$ cat config.mk
export PLATFORM = ihp-sg13g2
export DESIGN_NAME = pong_game_ctrl
export DESIGN_NICKNAME = d
export VERILOG_FILES = /design/src/rtl/pong_game_ctrl.sv
export SDC_FILE = /design/constraint.sdc
export NUM_CORES = 1
export LEC_CHECK = 0
export ABC_AREA = 1
export BUFFER_PORTS_ARGS = -buffer_cell sg13g2_buf_2
export CORE_UTILIZATION = 65
export DETAILED_ROUTE_END_ITERATION = 10
export GPL_TIMING_DRIVEN = 0
export PLACE_DENSITY = 0.88
export SETUP_SLACK_MARGIN = 0.5
export SKIP_LAST_GASP = 1
export SLEW_MARGIN = 25
export SYNTH_ARGS = -nofsm -noshare
export SYNTH_HDL_FRONTEND = slang
export SYNTH_SLANG_ARGS = --single-unit
$ cat constraint.sdc
create_clock -name CLOCK_25 -period 2.7 [get_ports CLOCK_25]
set_input_delay 0.27 -clock CLOCK_25 [delete_from_list [all_inputs] [get_ports CLOCK_25]]
set_output_delay 0.27 -clock CLOCK_25 [all_outputs]
set_load 0.01 [all_outputs]
$ cat src/rtl/pong_game_ctrl.sv
// Pong per-frame game-state controller.
// Holds paddle positions, ball position/direction, scores and the match FSM.
// Every state change happens on reset, on an accepted start, or on a frame_tick
// cycle, so the geometry outputs stay constant while a frame is being drawn.
module pong_game_ctrl #(
  parameter int SCREEN_W     = 640,
  parameter int SCREEN_H     = 480,
  parameter int PADDLE_H     = 64,
  parameter int PADDLE_W     = 8,
  parameter int PADDLE_X1    = 16,
  parameter int PADDLE_X2    = 616,
  parameter int BALL_SIZE    = 8,
  parameter int PADDLE_SPEED = 4,
  parameter int BALL_SPEED   = 2,
  parameter int WIN_SCORE    = 7,
  parameter int SERVE_DELAY  = 60
) (
  input  logic        CLOCK_25,
  input  logic        reset,
  input  logic        frame_tick,
  input  logic        start,
  input  logic        p1_up,
  input  logic        p1_down,
  input  logic        p2_up,
  input  logic        p2_down,
  output logic [11:0] top_player_1,
  output logic [11:0] top_player_2,
  output logic [11:0] ball_x,
  output logic [11:0] ball_y,
  output logic [3:0]  score_1,
  output logic [3:0]  score_2,
  output logic [2:0]  game_state,
  output logic [1:0]  winner
);

  typedef enum logic [2:0] {
    IDLE  = 3'd0,
    SERVE = 3'd1,
    PLAY  = 3'd2,
    POINT = 3'd3,
    OVER  = 3'd4
  } state_t;

  // Geometry constants in the 12-bit datapath width.
  localparam logic [11:0] PAD_MAX    = 12'(SCREEN_H - PADDLE_H);
  localparam logic [11:0] PAD_CENTRE = 12'((SCREEN_H - PADDLE_H) / 2);
  localparam logic [11:0] BALL_CX    = 12'((SCREEN_W - BALL_SIZE) / 2);
  localparam logic [11:0] BALL_CY    = 12'((SCREEN_H - BALL_SIZE) / 2);
  localparam logic [11:0] BALL_X_MAX = 12'(SCREEN_W - BALL_SIZE);
  localparam logic [11:0] BALL_Y_MAX = 12'(SCREEN_H - BALL_SIZE);
  localparam logic [11:0] LEFT_FACE  = 12'(PADDLE_X1 + PADDLE_W);
  localparam logic [11:0] RIGHT_FACE = 12'(PADDLE_X2);
  localparam logic [11:0] RIGHT_STOP = 12'(PADDLE_X2 - BALL_SIZE);
  localparam logic [11:0] PAD_H      = 12'(PADDLE_H);
  localparam logic [11:0] BSZ        = 12'(BALL_SIZE);
  localparam logic [11:0] PSPD       = 12'(PADDLE_SPEED);
  localparam logic [11:0] BSPD       = 12'(BALL_SPEED);
  localparam logic [3:0]  WIN_PTS    = 4'(WIN_SCORE);
  localparam logic [15:0] SERVE_LAST = 16'(SERVE_DELAY - 1);

  state_t      state_reg, state_next;
  logic [11:0] top1_reg, top1_next;
  logic [11:0] top2_reg, top2_next;
  logic [11:0] ball_x_reg, ball_x_next;
  logic [11:0] ball_y_reg, ball_y_next;
  logic        dx_reg, dx_next;          // 1 = moving right (+x)
  logic        dy_reg, dy_next;          // 1 = moving down  (+y)
  logic [3:0]  score1_reg, score1_next;
  logic [3:0]  score2_reg, score2_next;
  logic [1:0]  winner_reg, winner_next;
  logic [15:0] serve_cnt_reg, serve_cnt_next;

  logic        start_accept;
  logic        overlap_1, overlap_2;
  logic        hit_left, hit_right;
  logic        miss_left, miss_right;
  logic [3:0]  score1_inc, score2_inc;

  // One paddle step with clamping; bounds are checked before any add/subtract
  // so the position never wraps.
  function automatic logic [11:0] paddle_step(input logic [11:0] pos,
                                              input logic up,
                                              input logic down);
    logic [11:0] res;
    res = pos;
    if (up && !down) begin
      if (pos < PSPD) res = 12'd0;
      else            res = pos - PSPD;
    end else if (down && !up) begin
      if (pos > PAD_MAX - PSPD) res = PAD_MAX;
      else                      res = pos + PSPD;
    end
    return res;
  endfunction

  // Collision and miss detection from the pre-tick ball and paddle positions.
  always_comb begin
    start_accept = start && ((state_reg == IDLE) || (state_reg == OVER));
    overlap_1    = (ball_y_reg + BSZ > top1_reg) && (ball_y_reg < top1_reg + PAD_H);
    overlap_2    = (ball_y_reg + BSZ > top2_reg) && (ball_y_reg < top2_reg + PAD_H);
    hit_left     = !dx_reg && (ball_x_reg >= LEFT_FACE) &&
                   (ball_x_reg <= LEFT_FACE + BSPD) && overlap_1;
    hit_right    = dx_reg && (ball_x_reg + BSZ <= RIGHT_FACE) &&
                   (ball_x_reg + BSZ + BSPD >= RIGHT_FACE) && overlap_2;
    miss_left    = !dx_reg && (ball_x_reg < BSPD);
    miss_right   = dx_reg && (ball_x_reg + BSPD > BALL_X_MAX);
    score1_inc   = score1_reg + 4'd1;
    score2_inc   = score2_reg + 4'd1;
  end

  // Next-state logic: match FSM, paddle movement and ball physics.
  always_comb begin
    state_next     = state_reg;
    top1_next      = top1_reg;
    top2_next      = top2_reg;
    ball_x_next    = ball_x_reg;
    ball_y_next    = ball_y_reg;
    dx_next        = dx_reg;
    dy_next        = dy_reg;
    score1_next    = score1_reg;
    score2_next    = score2_reg;
    winner_next    = winner_reg;
    serve_cnt_next = serve_cnt_reg;

    if (start_accept) begin
      // Start wins over the frame update for this cycle.
      if (state_reg == OVER) begin
        score1_next = 4'd0;
        score2_next = 4'd0;
        winner_next = 2'd0;
        top1_next   = PAD_CENTRE;
        top2_next   = PAD_CENTRE;
      end
      ball_x_next    = BALL_CX;
      ball_y_next    = BALL_CY;
      serve_cnt_next = 16'd0;
      state_next     = SERVE;
    end else if (frame_tick && (state_reg != OVER)) begin
      top1_next = paddle_step(top1_reg, p1_up, p1_down);
      top2_next = paddle_step(top2_reg, p2_up, p2_down);

      case (state_reg)
        SERVE: begin
          serve_cnt_next = serve_cnt_reg + 16'd1;
          if (serve_cnt_reg == SERVE_LAST) state_next = PLAY;
        end

        PLAY: begin
          // Vertical bounce off the top and bottom walls.
          if (!dy_reg && (ball_y_reg < BSPD)) begin
            ball_y_next = 12'd0;
            dy_next     = 1'b1;
          end else if (dy_reg && (ball_y_reg + BSPD > BALL_Y_MAX)) begin
            ball_y_next = BALL_Y_MAX;
            dy_next     = 1'b0;
          end else if (dy_reg) begin
            ball_y_next = ball_y_reg + BSPD;
          end else begin
            ball_y_next = ball_y_reg - BSPD;
          end

          // Horizontal: paddle returns take priority over a miss. On a miss
          // the ball and dx are left as-is; dx then identifies the scorer.
          if (hit_left) begin
            ball_x_next = LEFT_FACE;
            dx_next     = 1'b1;
          end else if (hit_right) begin
            ball_x_next = RIGHT_STOP;
            dx_next     = 1'b0;
          end else if (miss_left || miss_right) begin
            state_next = POINT;
          end else if (dx_reg) begin
            ball_x_next = ball_x_reg + BSPD;
          end else begin
            ball_x_next = ball_x_reg - BSPD;
          end
        end

        POINT: begin
          ball_x_next    = BALL_CX;
          ball_y_next    = BALL_CY;
          serve_cnt_next = 16'd0;
          state_next     = SERVE;
          if (dx_reg) begin
            // Ball left through the right edge: player 1 scores, serve toward P2.
            score1_next = score1_inc;
            dx_next     = 1'b1;
            if (score1_inc == WIN_PTS) begin
              winner_next = 2'd1;
              state_next  = OVER;
            end
          end else begin
            score2_next = score2_inc;
            dx_next     = 1'b0;
            if (score2_inc == WIN_PTS) begin
              winner_next = 2'd2;
              state_next  = OVER;
            end
          end
        end

        default: ;
      endcase
    end
  end

  // State register with synchronous reset to the centred starting position.
  always_ff @(posedge CLOCK_25) begin
    if (reset) begin
      state_reg     <= IDLE;
      top1_reg      <= PAD_CENTRE;
      top2_reg      <= PAD_CENTRE;
      ball_x_reg    <= BALL_CX;
      ball_y_reg    <= BALL_CY;
      dx_reg        <= 1'b1;
      dy_reg        <= 1'b1;
      score1_reg    <= 4'd0;
      score2_reg    <= 4'd0;
      winner_reg    <= 2'd0;
      serve_cnt_reg <= 16'd0;
    end else begin
      state_reg     <= state_next;
      top1_reg      <= top1_next;
      top2_reg      <= top2_next;
      ball_x_reg    <= ball_x_next;
      ball_y_reg    <= ball_y_next;
      dx_reg        <= dx_next;
      dy_reg        <= dy_next;
      score1_reg    <= score1_next;
      score2_reg    <= score2_next;
      winner_reg    <= winner_next;
      serve_cnt_reg <= serve_cnt_next;
    end
  end

  assign top_player_1 = top1_reg;
  assign top_player_2 = top2_reg;
  assign ball_x       = ball_x_reg;
  assign ball_y       = ball_y_reg;
  assign score_1      = score1_reg;
  assign score_2      = score2_reg;
  assign game_state   = state_reg;
  assign winner       = winner_reg;

endmodule

==> results of run 1 <==
## area by class of cell
| cell class | instances | share of cell area, % |
|---|---|---|
| multi-input combinational | 657 | 46.7 |
| timing repair buffer | 94 | 6.40 |
| clock buffer | 17 | 3.12 |
| sequential | 73 | 28.5 |
| buffer | 51 | 4.94 |
| clock inverter | 7 | 0.303 |
| tie | 79 | 4.56 |
| inverter | 126 | 5.57 |
## path summary, 6_finish.rpt
| kind | start | cells after the start | endpoint | slack, ps |
|---|---|---|---|---|
| worst max-delay path | game_state[0] | 14 | top_player_2[3] | 650 |
| worst min-delay path | reset | 3 | score_2[1] | 170 |
| worst max register to register | game_state[0] | 14 | top_player_2[3] | 650 |
| worst min register to register | score_2[3] | 1 | score_2[3] | 310 |
## placed cells by master (no fill, tap or decap)
master	netlist	layout
a21o_1	3	3
a21oi_1	97	97
a21oi_2	1	1
a221oi_1	9	9
a22oi_1	22	22
and2_1	8	8
and3_1	1	1
buf_1	30	57
buf_16	2	2
buf_2	5	72
buf_4	7	8
buf_8	7	23
dfrbpq_1	73	73
inv_1	120	125
inv_2	6	8
nand2_1	154	154
nand2_2	14	14
nand2b_1	12	12
nand2b_2	1	1
nand3_1	41	41
nand3b_1	3	3
nand4_1	6	6
nor2_1	110	108
nor2_2	7	9
nor2b_1	10	10
nor3_1	43	43
nor3_2	2	2
nor4_1	10	10
o21ai_1	72	72
tiehi	1	73
tielo	1	6
xnor2_1	30	30
xor2_1	1	1
## synthesized netlist by cell type, types with 2 or more instances
cell / number / area (um2)
nand2_1: 154 / 1120
inv_1: 120 / 653
nor2_1: 110 / 798
a21oi_1: 97 / 880
dfrbpq_1: 73 / 3580
o21ai_1: 72 / 653
nor3_1: 43 / 390
nand3_1: 41 / 372
buf_1: 30 / 218
xnor2_1: 30 / 435
a22oi_1: 22 / 239
nand2_2: 14 / 152
nand2b_1: 12 / 109
nor2b_1: 10 / 90.7
nor4_1: 10 / 109
a221oi_1: 9 / 131
and2_1: 8 / 72.6
buf_4: 7 / 102
buf_8: 7 / 165
nor2_2: 7 / 76.2
inv_2: 6 / 43.5
nand4_1: 6 / 65.3
buf_2: 5 / 45.4
a21o_1: 3 / 38.1
nand3b_1: 3 / 38.1
buf_16: 2 / 90.7
nor3_2: 2 / 32.7
## through the flow
step	hold WS [ps]	setup WS, ps
3_3_place_gp	282	387
6_report	167	654
3_5_place_dp	281	-106
2_1_floorplan	275	1090
5_1_grt	126	511
4_1_cts	162	525
## cells by family (layout without fill, tap and decap cells)
family | count (synthesis) | in the layout
compound gates | 204 | 204
xor+xnor | 31 | 31
buf+inv | 177 | 295
flops | 73 | 73
other cells | 2 | 79
simple gates | 422 | 422
## power breakdown
group | total (W) | switching (W) | internal, W
combinational | 0.000274 | 0.000185 | 0.0000889
sequential | 0.00147 | 0.0000150 | 0.00145
clock | 0.000768 | 0.000313 | 0.000455
total | 0.00251 | 0.000514 | 0.00200
## worst min-delay path, delay by kind of cell
family,cells,cell delay (ps)
AND/OR/NAND/NOR,1,40
buffers and inverters,2,160
## per-layer routing
| metal | wire, um | up-vias | share of wire (%) |
|---|---|---|---|
| Metal1 | - | 3333 | - |
| Metal2 | 11900 | 2958 | 49 |
| Metal3 | 9570 | 390 | 40 |
| Metal4 | 2540 | 10 | 11 |
| Metal5 | 58 | - | 0.24 |
## what timing repair did
action | in CTS | in global routing
setup buffers | 1 | 4
pin swaps | 1 | 2
setup endpoints to repair | 50 | 43
gates resized for setup | 4 | 5
==> impl_metrics.yaml, run 1 <==
run_status:
  status: "complete, but fails checks"
  violations: "fanout limit"
worst_setup_path:
  arrival_ps: 2260
  startpoint_type: "register"
  crit_chain: "inv_2 > nand3_1 > buf_4 > buf_2 > inv_2 > nor3_1 > nand2b_1 > nand2_1 > buf_1 > inv_1 > buf_1 > buf_1 > o21ai_1 > a21oi_1"
  cp_slowest_cell: "dfrbpq_1"
  path_max_fanout: 8
  crit_required_ps: 2910
  cp_num_buf_inv: 8
  crit_top_cell: "buf_1"
  cp-end-kind: "register"
  max_stage_delay_ps: 250
  path_class: "register to register"
  crit_family: "buffers and inverters"
timing:
  timing.max_slew.rel_slack_pct: 87.7
  rsz0062_at_grt: "false"
  setup_total_negative_slack_ps: 0
  post-route-min-period_ps: 2050
  finalHoldViolCount: 0
  clock_skew_ps: 6.66
  worstMarginPinSlew_ps: 308
  fin_crit_sh_pct: 75.8
  setup_violations: 0
  max_freq_mhz: 489
  drv_fanout: 1
  slew_viol_final: 0
layout:
  largest_register_ffs: 16
  seqCellArea_um2: 3580
  multi_input_area_um2: 5860
  layout.nets: 1107
  fin_area_um2: 12600
  diodes: 0
  final_cells: 1104
  n_fill_cell: 787
  layout-drive-gt1-share_pct: 12.7
  areaGrowthSynthToFinish_pct: 16.8
  post-route-util_pct: 78.6
global_routing:
  use_metal2_pct: 33.4
  busiest_layer: "Metal2"
  grt.total_usage_pct: 12.6
  overflow: 0
  grt_first_pass_wirelength_um: 39100
  gr-usage-metal4_pct: 1.15
  grt_util_metal3_pct: 17.8
  grt_max_degree: 17
  grt_pass1_vias: 6349
  antenna_found_initial: 0
synthesis:
  yosysWarnings: 1
  synthCells: 909
  yosysSeqAreaShare_pct: 33.2
  synthMuxAreaShare_pct: 0
  synth_compound_area_share_pct: 18.2
  synth_comb_area_leader: "simple AND/OR/NAND/NOR gates"
  yosys.area_share.xor_xnor_pct: 4.18
  syn_area_per_cell_um2: 11.8
  ys.flop_type: "dfrbpq_1"
  ys_types: 33
  synth.ff_latch_count: 73
  synth_area_um2: 10800
  synth-simple-area-share_pct: 32.1
route:
  drt-total-wl_um: 24100
  drtIter0Drc: 623
  first_pass_iters: 5
  via_per_inst: 6.06
  drtAntennaViolNets: 0
  post_drt_wl_per_cell_um: 21.8
  drc: 0
  routed-via-count: 6691
floorplan:
  die-area_um2: 26800
  ioPinCount: 69
  die_w_um: 164
  start_util_pct: 67.3
  core.rowCount: 33
  fp.dieH_um: 164
  taps: 0
  core_um2: 16000
clocking:
  hold_buffers: 0
  cts-root-buf: "buf_4"
  cts_tree: "done"
  clock_sinks: 73
  cts_htree_levels: 4
  numCtsBuffers: 17
  cts.clk_slew.worst_paths_ps: 30
  clockBufferDepth: 2
  insertion_delay_ps: 340
min_path:
  min_path_type: "input port to register"
placement:
  port_buffers: 62
  gp_congestion: 0.519
  placed_area_um2: 12100
  hpwl_um: 19100
  placedCellCount: 1075
power_and_ir_drop:
  p_leak_nw: 273
  power.density_nw_per_um2: 200
  p_total_w: 0.00251
  vdd_drop_max_uv: 3420
run:
  timing.max_cap.violations: 0
Note: power is estimated with default switching activity, not from simulation.
==> run 2: changes to the inputs <==
--- a/config.mk
+++ b/config.mk
@@ -7,10 +7,10 @@
 export LEC_CHECK = 0
 export ABC_AREA = 1
 export BUFFER_PORTS_ARGS = -buffer_cell sg13g2_buf_2
-export CORE_UTILIZATION = 65
+export CORE_UTILIZATION = 61
 export DETAILED_ROUTE_END_ITERATION = 10
 export GPL_TIMING_DRIVEN = 0
-export PLACE_DENSITY = 0.88
+export PLACE_DENSITY = 0.83
 export SETUP_SLACK_MARGIN = 0.5
 export SKIP_LAST_GASP = 1
 export SLEW_MARGIN = 25
==> constraint.sdc (replaced) <==
create_clock -name CLOCK_25 -period 2.1 [get_ports CLOCK_25]
set_input_delay 0.21 -clock CLOCK_25 [delete_from_list [all_inputs] [get_ports CLOCK_25]]
set_output_delay 0.21 -clock CLOCK_25 [all_outputs]
set_load 0.01 [all_outputs]
==> run 2 against run 1 <==
Net effect: the run still ends with fanout limit unresolved; critical endpoint is now ball_x[1]; clock skew down 1.7 ps; clock power up 30%; largest power group unchanged; cell count up 5.0%; routed wire length up 9.2%; critical path type unchanged.
==> impl_metrics.yaml, run 2 (synthesis results as in run 1) <==
route:
  post_drt_wl_per_cell_um: 22.7
  routed-via-count: 6906
  drtAntennaViolNets: 0
  drc: 0
  wl_metal3_um: 11900
  drtIter0Drc: 550
  metal2Wirelength_um: 11900
  drt-total-wl_um: 26300
  routed-wl-metal4_um: 2380
  first_pass_iters: 5
  via_per_inst: 5.96
clocking:
  numCtsBuffers: 17
  cts_tree: "done"
  cts-root-buf: "buf_4"
  clockBufferDepth: 2
  clock_sinks: 73
  insertion_delay_ps: 340
  cts_htree_levels: 4
  cts.clk_slew.worst_paths_ps: 40
layout:
  layout-drive-gt1-share_pct: 21.3
  areaGrowthSynthToFinish_pct: 26.3
  final_cells: 1159
  n_fill_cell: 784
  seqCellArea_um2: 3600
  diodes: 0
  multi_input_area_um2: 6120
  layout_common_cells: "133 x nand2_1, 116 x inv_1, 89 x nor2_1"
  largest_register_ffs: 16
  layout.nets: 1162
  layout_commonest_cell: "nand2_1"
global_routing:
  grt_max_degree: 17
  antenna_found_initial: 0
  grt.total_usage_pct: 12.2
  grt_pass1_vias: 6362
  overflow: 0
  grt_first_pass_wirelength_um: 39900
floorplan:
  die-area_um2: 28200
  ioPinCount: 69
  fp.dieH_um: 168
  die_w_um: 168
  core_um2: 17000
  start_util_pct: 63.2
  core.rowCount: 34
  taps: 0
power_and_ir_drop:
  switching_share_pct: 21.0
  p_total_w: 0.00330
  pwr-share-comb_pct: 12.5
  clock_power_share_pct: 30.2
  p_switching_w: 0.000691
  p_int_w: 0.00261
  p_leak_nw: 297
  vdd_drop_max_uv: 4790
  p_seq_share_pct: 57.3
  power.density_nw_per_um2: 243
placement:
  port_buffers: 62
  hpwl_um: 19000
  placedCellCount: 1075
  gp_congestion: 0.511
worst_setup_path:
  cp-end-kind: "register"
  cp_slowest_cell: "dfrbpq_2"
  crit_top_cell: "nand2_2"
  startpoint_type: "register"
  path_class: "register to register"
  max_stage_delay_ps: 190
  arrival_ps: 2060
  crit_required_ps: 2310
  crit_chain: "buf_8 > buf_16 > nand2_2 > nor3_2 > nand2_2 > nor2_2 > nand2_2 > xnor2_1 > a21oi_1 > nand2b_2 > nand2_2 > nand2_2 > nand2_2 > buf_8 > buf_16 > nand2b_1 > nand2_1 > a21oi_1"
  path_max_fanout: 8
run_status:
  violations: "fanout limit"
  status: "complete, but fails checks"
timing:
  max_freq_mhz: 542
  timing.max_slew.rel_slack_pct: 87.2
  setup_violations: 0
  clock_skew_ps: 4.99
  fin_crit_sh_pct: 87.9
  slew_viol_final: 0
  drv_fanout: 1
  finalHoldViolCount: 0
  post-route-min-period_ps: 1850
  worstMarginPinSlew_ps: 321
  rsz0062_at_grt: "true"
run:
  timing.max_cap.violations: 0
min_path:
  min_path_type: "input port to register"
==> run 2: timing repair <==
action                                  in CTS  in global routing
endpoints found under the setup margin      73                 64
pin swaps                                   22                 19
resized for setup                           82                 59
cloned                                       0                  0
hold buffers                                 0                  0
setup buffers                               37                 23
==> run 2: metrics by stage <==
stage	utilization, %	area, um2	TNS, ps	hold WS [ps]	setup slack, ps
floorplan	-	11300	0	275	513
global route	79.8	13600	0	149	186
detailed placement	71.0	12100	-16930	282	-619
finish	79.8	13600	0	151	254
global placement	69.8	11900	-731	283	-87.9
CTS	77.4	13200	0	148	441
==> run 2: per-layer routing <==
metal	part of all wire [%]	global-route usage [%]
Metal5	0.36	0.126
Metal4	9.1	0.275
Metal3	45	20.1
Metal2	45	29.1
==> run 2: path summary, 6_finish.rpt <==
path / startpoint / end / slack, ps / cells after the start
hold / removal: reset / top_player_2[6] / 150 / 4
hold reg to reg: winner[1] / winner[1] / 300 / 2
setup reg to reg: ball_x[5] / ball_x[1] / 250 / 18
setup / recovery: ball_x[5] / ball_x[1] / 250 / 18
==> run 2: power by group through the flow <==
stage / logic (W) / registers, W / clock network [W]
global route: 0.000452 / 0.00189 / 0.00107
detailed placement: 0.000341 / 0.00191 / 0
CTS: 0.000372 / 0.00189 / 0.00101
global placement: 0.000321 / 0.00191 / 0
floorplan: 0.000226 / 0.00191 / 0
finish: 0.000411 / 0.00189 / 0.000996
==> run 2: cell type report <==
| class | count | share of cell area (%) |
|---|---|---|
| plain buffers | 51 | 4.74 |
| inverters | 126 | 5.41 |
| tie cells | 79 | 4.22 |
| clock inverters | 7 | 0.280 |
| clock buffers | 17 | 2.88 |
| repair buffers | 149 | 11.0 |
| flip-flops and latches | 73 | 26.5 |
| multi-input cells | 657 | 45.1 |
==> run 2: critical path: cells and delay by family, from the launching register on <==
family | cells | cell delay (ps)
and+or+nand+nor | 11 | 910
buffers and inverters | 4 | 300
DFF | 1 | 190
AOI/OAI and AO/OA | 2 | 180
xor gates and xnor gates | 1 | 130
==> run 3: changes to the inputs <==
--- a/config.mk
+++ b/config.mk
@@ -7,10 +7,12 @@
 export LEC_CHECK = 0
 export ABC_AREA = 1
 export BUFFER_PORTS_ARGS = -buffer_cell sg13g2_buf_2
-export CORE_UTILIZATION = 61
+export CELL_PAD_IN_SITES_DETAIL_PLACEMENT = 0
+export CELL_PAD_IN_SITES_GLOBAL_PLACEMENT = 1
+export CORE_UTILIZATION = 46
 export DETAILED_ROUTE_END_ITERATION = 10
 export GPL_TIMING_DRIVEN = 0
-export PLACE_DENSITY = 0.83
+export PLACE_DENSITY_LB_ADDON = 0.1
 export SETUP_SLACK_MARGIN = 0.5
 export SKIP_LAST_GASP = 1
 export SLEW_MARGIN = 25
==> run 3 against run 2 <==
Net effect: the flow still finishes with violations (fanout limit); register-to-register slack improved by 110 ps; sequential power barely moved; critical endpoint unchanged; first-iteration DRC count fell by 30%.
==> impl_metrics.yaml, run 3 (synthesis results as in run 1) <==
run_status:
  status: "complete, but fails checks"
  violations: "fanout limit"
layout:
  layout-drive-gt1-share_pct: 20.5
  n_fill_cell: 1353
  largest_register_ffs: 16
  final_cells: 1174
  areaGrowthSynthToFinish_pct: 30.7
  layout_commonest_cell: "nand2_1"
  layout_common_cells: "132 x nand2_1, 117 x inv_1, 100 x buf_1"
  fin_area_um2: 14100
  layout.nets: 1169
  diodes: 0
floorplan:
  core_um2: 23100
  die_w_um: 188
  ioPinCount: 69
  fp.dieH_um: 188
  taps: 0
  core.rowCount: 40
  start_util_pct: 46.6
  die-area_um2: 35300
timing:
  setup_violations: 0
  max_freq_mhz: 576
  whs_ps: 178
  worstMarginPinSlew_ps: 311
  timing.max_slew.rel_slack_pct: 87.6
  post-route-min-period_ps: 1740
  fin_crit_sh_pct: 82.7
  slew_viol_final: 0
  clock_skew_ps: 4.93
  drv_fanout: 1
  finalHoldViolCount: 0
  rsz0062_at_grt: "true"
  fin_ws_ps: 364
global_routing:
  grt_util_metal3_pct: 16.7
  overflow: 0
  grt_first_pass_wirelength_um: 40200
  antenna_found_initial: 0
  gr-usage-metal4_pct: 0.0880
  busiest_layer: "Metal2"
  grt_pass1_vias: 6341
  use_metal2_pct: 22.9
  grt_max_degree: 17
  grt.total_usage_pct: 9.77
worst_setup_path:
  crit_family: "simple AND/OR/NAND/NOR gates"
  cp_num_buf_inv: 9
  crit_top_cell: "buf_1"
  worstReg2RegEnd: "ball_x[1]"
  path_class: "register to register"
  path_max_fanout: 3
  crit_start: "ball_x[5]"
  timing.rr.start: "ball_x[5]"
  startpoint_type: "register"
  cp_slowest_cell: "dfrbpq_2"
  ff2ff_path_depth: 21
  crit_chain: "buf_8 > buf_16 > nand2_2 > nor3_2 > nand2_2 > nor2_2 > buf_1 > buf_1 > buf_1 > buf_1 > buf_1 > buf_1 > nor2_1 > nand2_1 > nand2_2 > nand2_2 > nor3_2 > nand3_1 > buf_1 > nand3_1 > a21oi_1"
  regToRegSetupSlack_ps: 360
  cp-end-kind: "register"
  arrival_ps: 1910
  crit_required_ps: 2270
  max_stage_delay_ps: 190
route:
  drc: 0
  post_drt_wl_per_cell_um: 22.4
  drt-total-wl_um: 26300
  routed-via-count: 6521
  drtIter0Drc: 385
  drtAntennaViolNets: 0
  first_pass_iters: 4
  via_per_inst: 5.55
clocking:
  insertion_delay_ps: 300
  numCtsBuffers: 17
  clockBufferDepth: 2
  clock_sinks: 73
  cts-root-buf: "buf_8"
  cts.clk_slew.worst_paths_ps: 30
  hold_buffers: 0
  cts_tree: "done"
  cts_htree_levels: 4
min_path:
  min_from: "reset"
  hold-path-endpoint: "top_player_2[11]"
  hold-path-cell-count: 4
  min_path_type: "input port to register"
power_and_ir_drop:
  p_leak_nw: 633
  power.density_nw_per_um2: 286
  vdd_drop_max_uv: 7550
placement:
  port_buffers: 62
  placed_area_um2: 12100
  pre_cts_ws_ps: -688
  placedCellCount: 1075
  hpwl_um: 19800
  gp_congestion: 0.502
run:
  timing.max_cap.violations: 0
run 3: cell types whose count changed in the layout (fill, tap and decap cells not counted), moves of 2 or more:
cell,delta
buf_8,-11
inv_2,-2
buf_1,+17
buf_16,+16
buf_2,-2
nor3_1,+2
buf_4,-5
nor3_2,-2
run 3: worst max-delay path by stage:
stage                        to  slack (ps)  cells after the start
6_report              ball_x[1]         360                     21
2_1_floorplan            dx_reg         510                     14
4_1_cts                  dx_reg         420                     19
3_3_place_gp   serve_cnt_reg[3]        -260                     10
5_1_grt               ball_x[1]         250                     21
3_5_place_dp   serve_cnt_reg[3]        -690                     13
run 3: cell type report:
type / instances / area (um2) / share of cell area [%]
Inverter: 126 / 737 / 5.23
Sequential cell: 73 / 3590 / 25.5
Tie cell: 79 / 573 / 4.07
Clock buffer: 25 / 807 / 5.74
Clock inverter: 7 / 38.1 / 0.271
Multi-Input combinational cell: 657 / 6110 / 43.4
Buffer: 51 / 684 / 4.86
Timing Repair Buffer: 156 / 1530 / 10.9
run 3: tightest hold or removal path: cells and delay by family:
| kind | cells | cell delay (ps) |
|---|---|---|
| buffers and inverters | 2 | 150 |
| AO/OA/AOI/OAI | 1 | 30 |
| AND/OR/NAND/NOR | 1 | 50 |
run 3: report_power, final:
group	switching [W]	internal [W]
clock network	0.000519	0.00119
logic	0.000259	0.000154
registers	0.0000193	0.00187
run 3: metrics by stage:
step | util, % | TNS [ps] | total power [W]
floorplan | - | 0 | 0.00213
global placement | 51.5 | -2890 | 0.00224
detailed placement | 52.4 | -18930 | 0.00225
CTS | 59.0 | 0 | 0.00402
global route | 61.0 | 0 | 0.00416
finish | 61.0 | 0 | 0.00402
run 3: timing repair:
item,4_1_cts,5_1_grt
setup buffers,43,24
pin swaps,23,25
gates resized for setup,82,62
setup endpoints to repair,73,64
run 3: layer usage:
layer	routed length (um)	up-vias
Metal4	1220	2
Metal5	15	-
Metal2	12600	2873
Metal3	12500	188
Metal1	-	3458
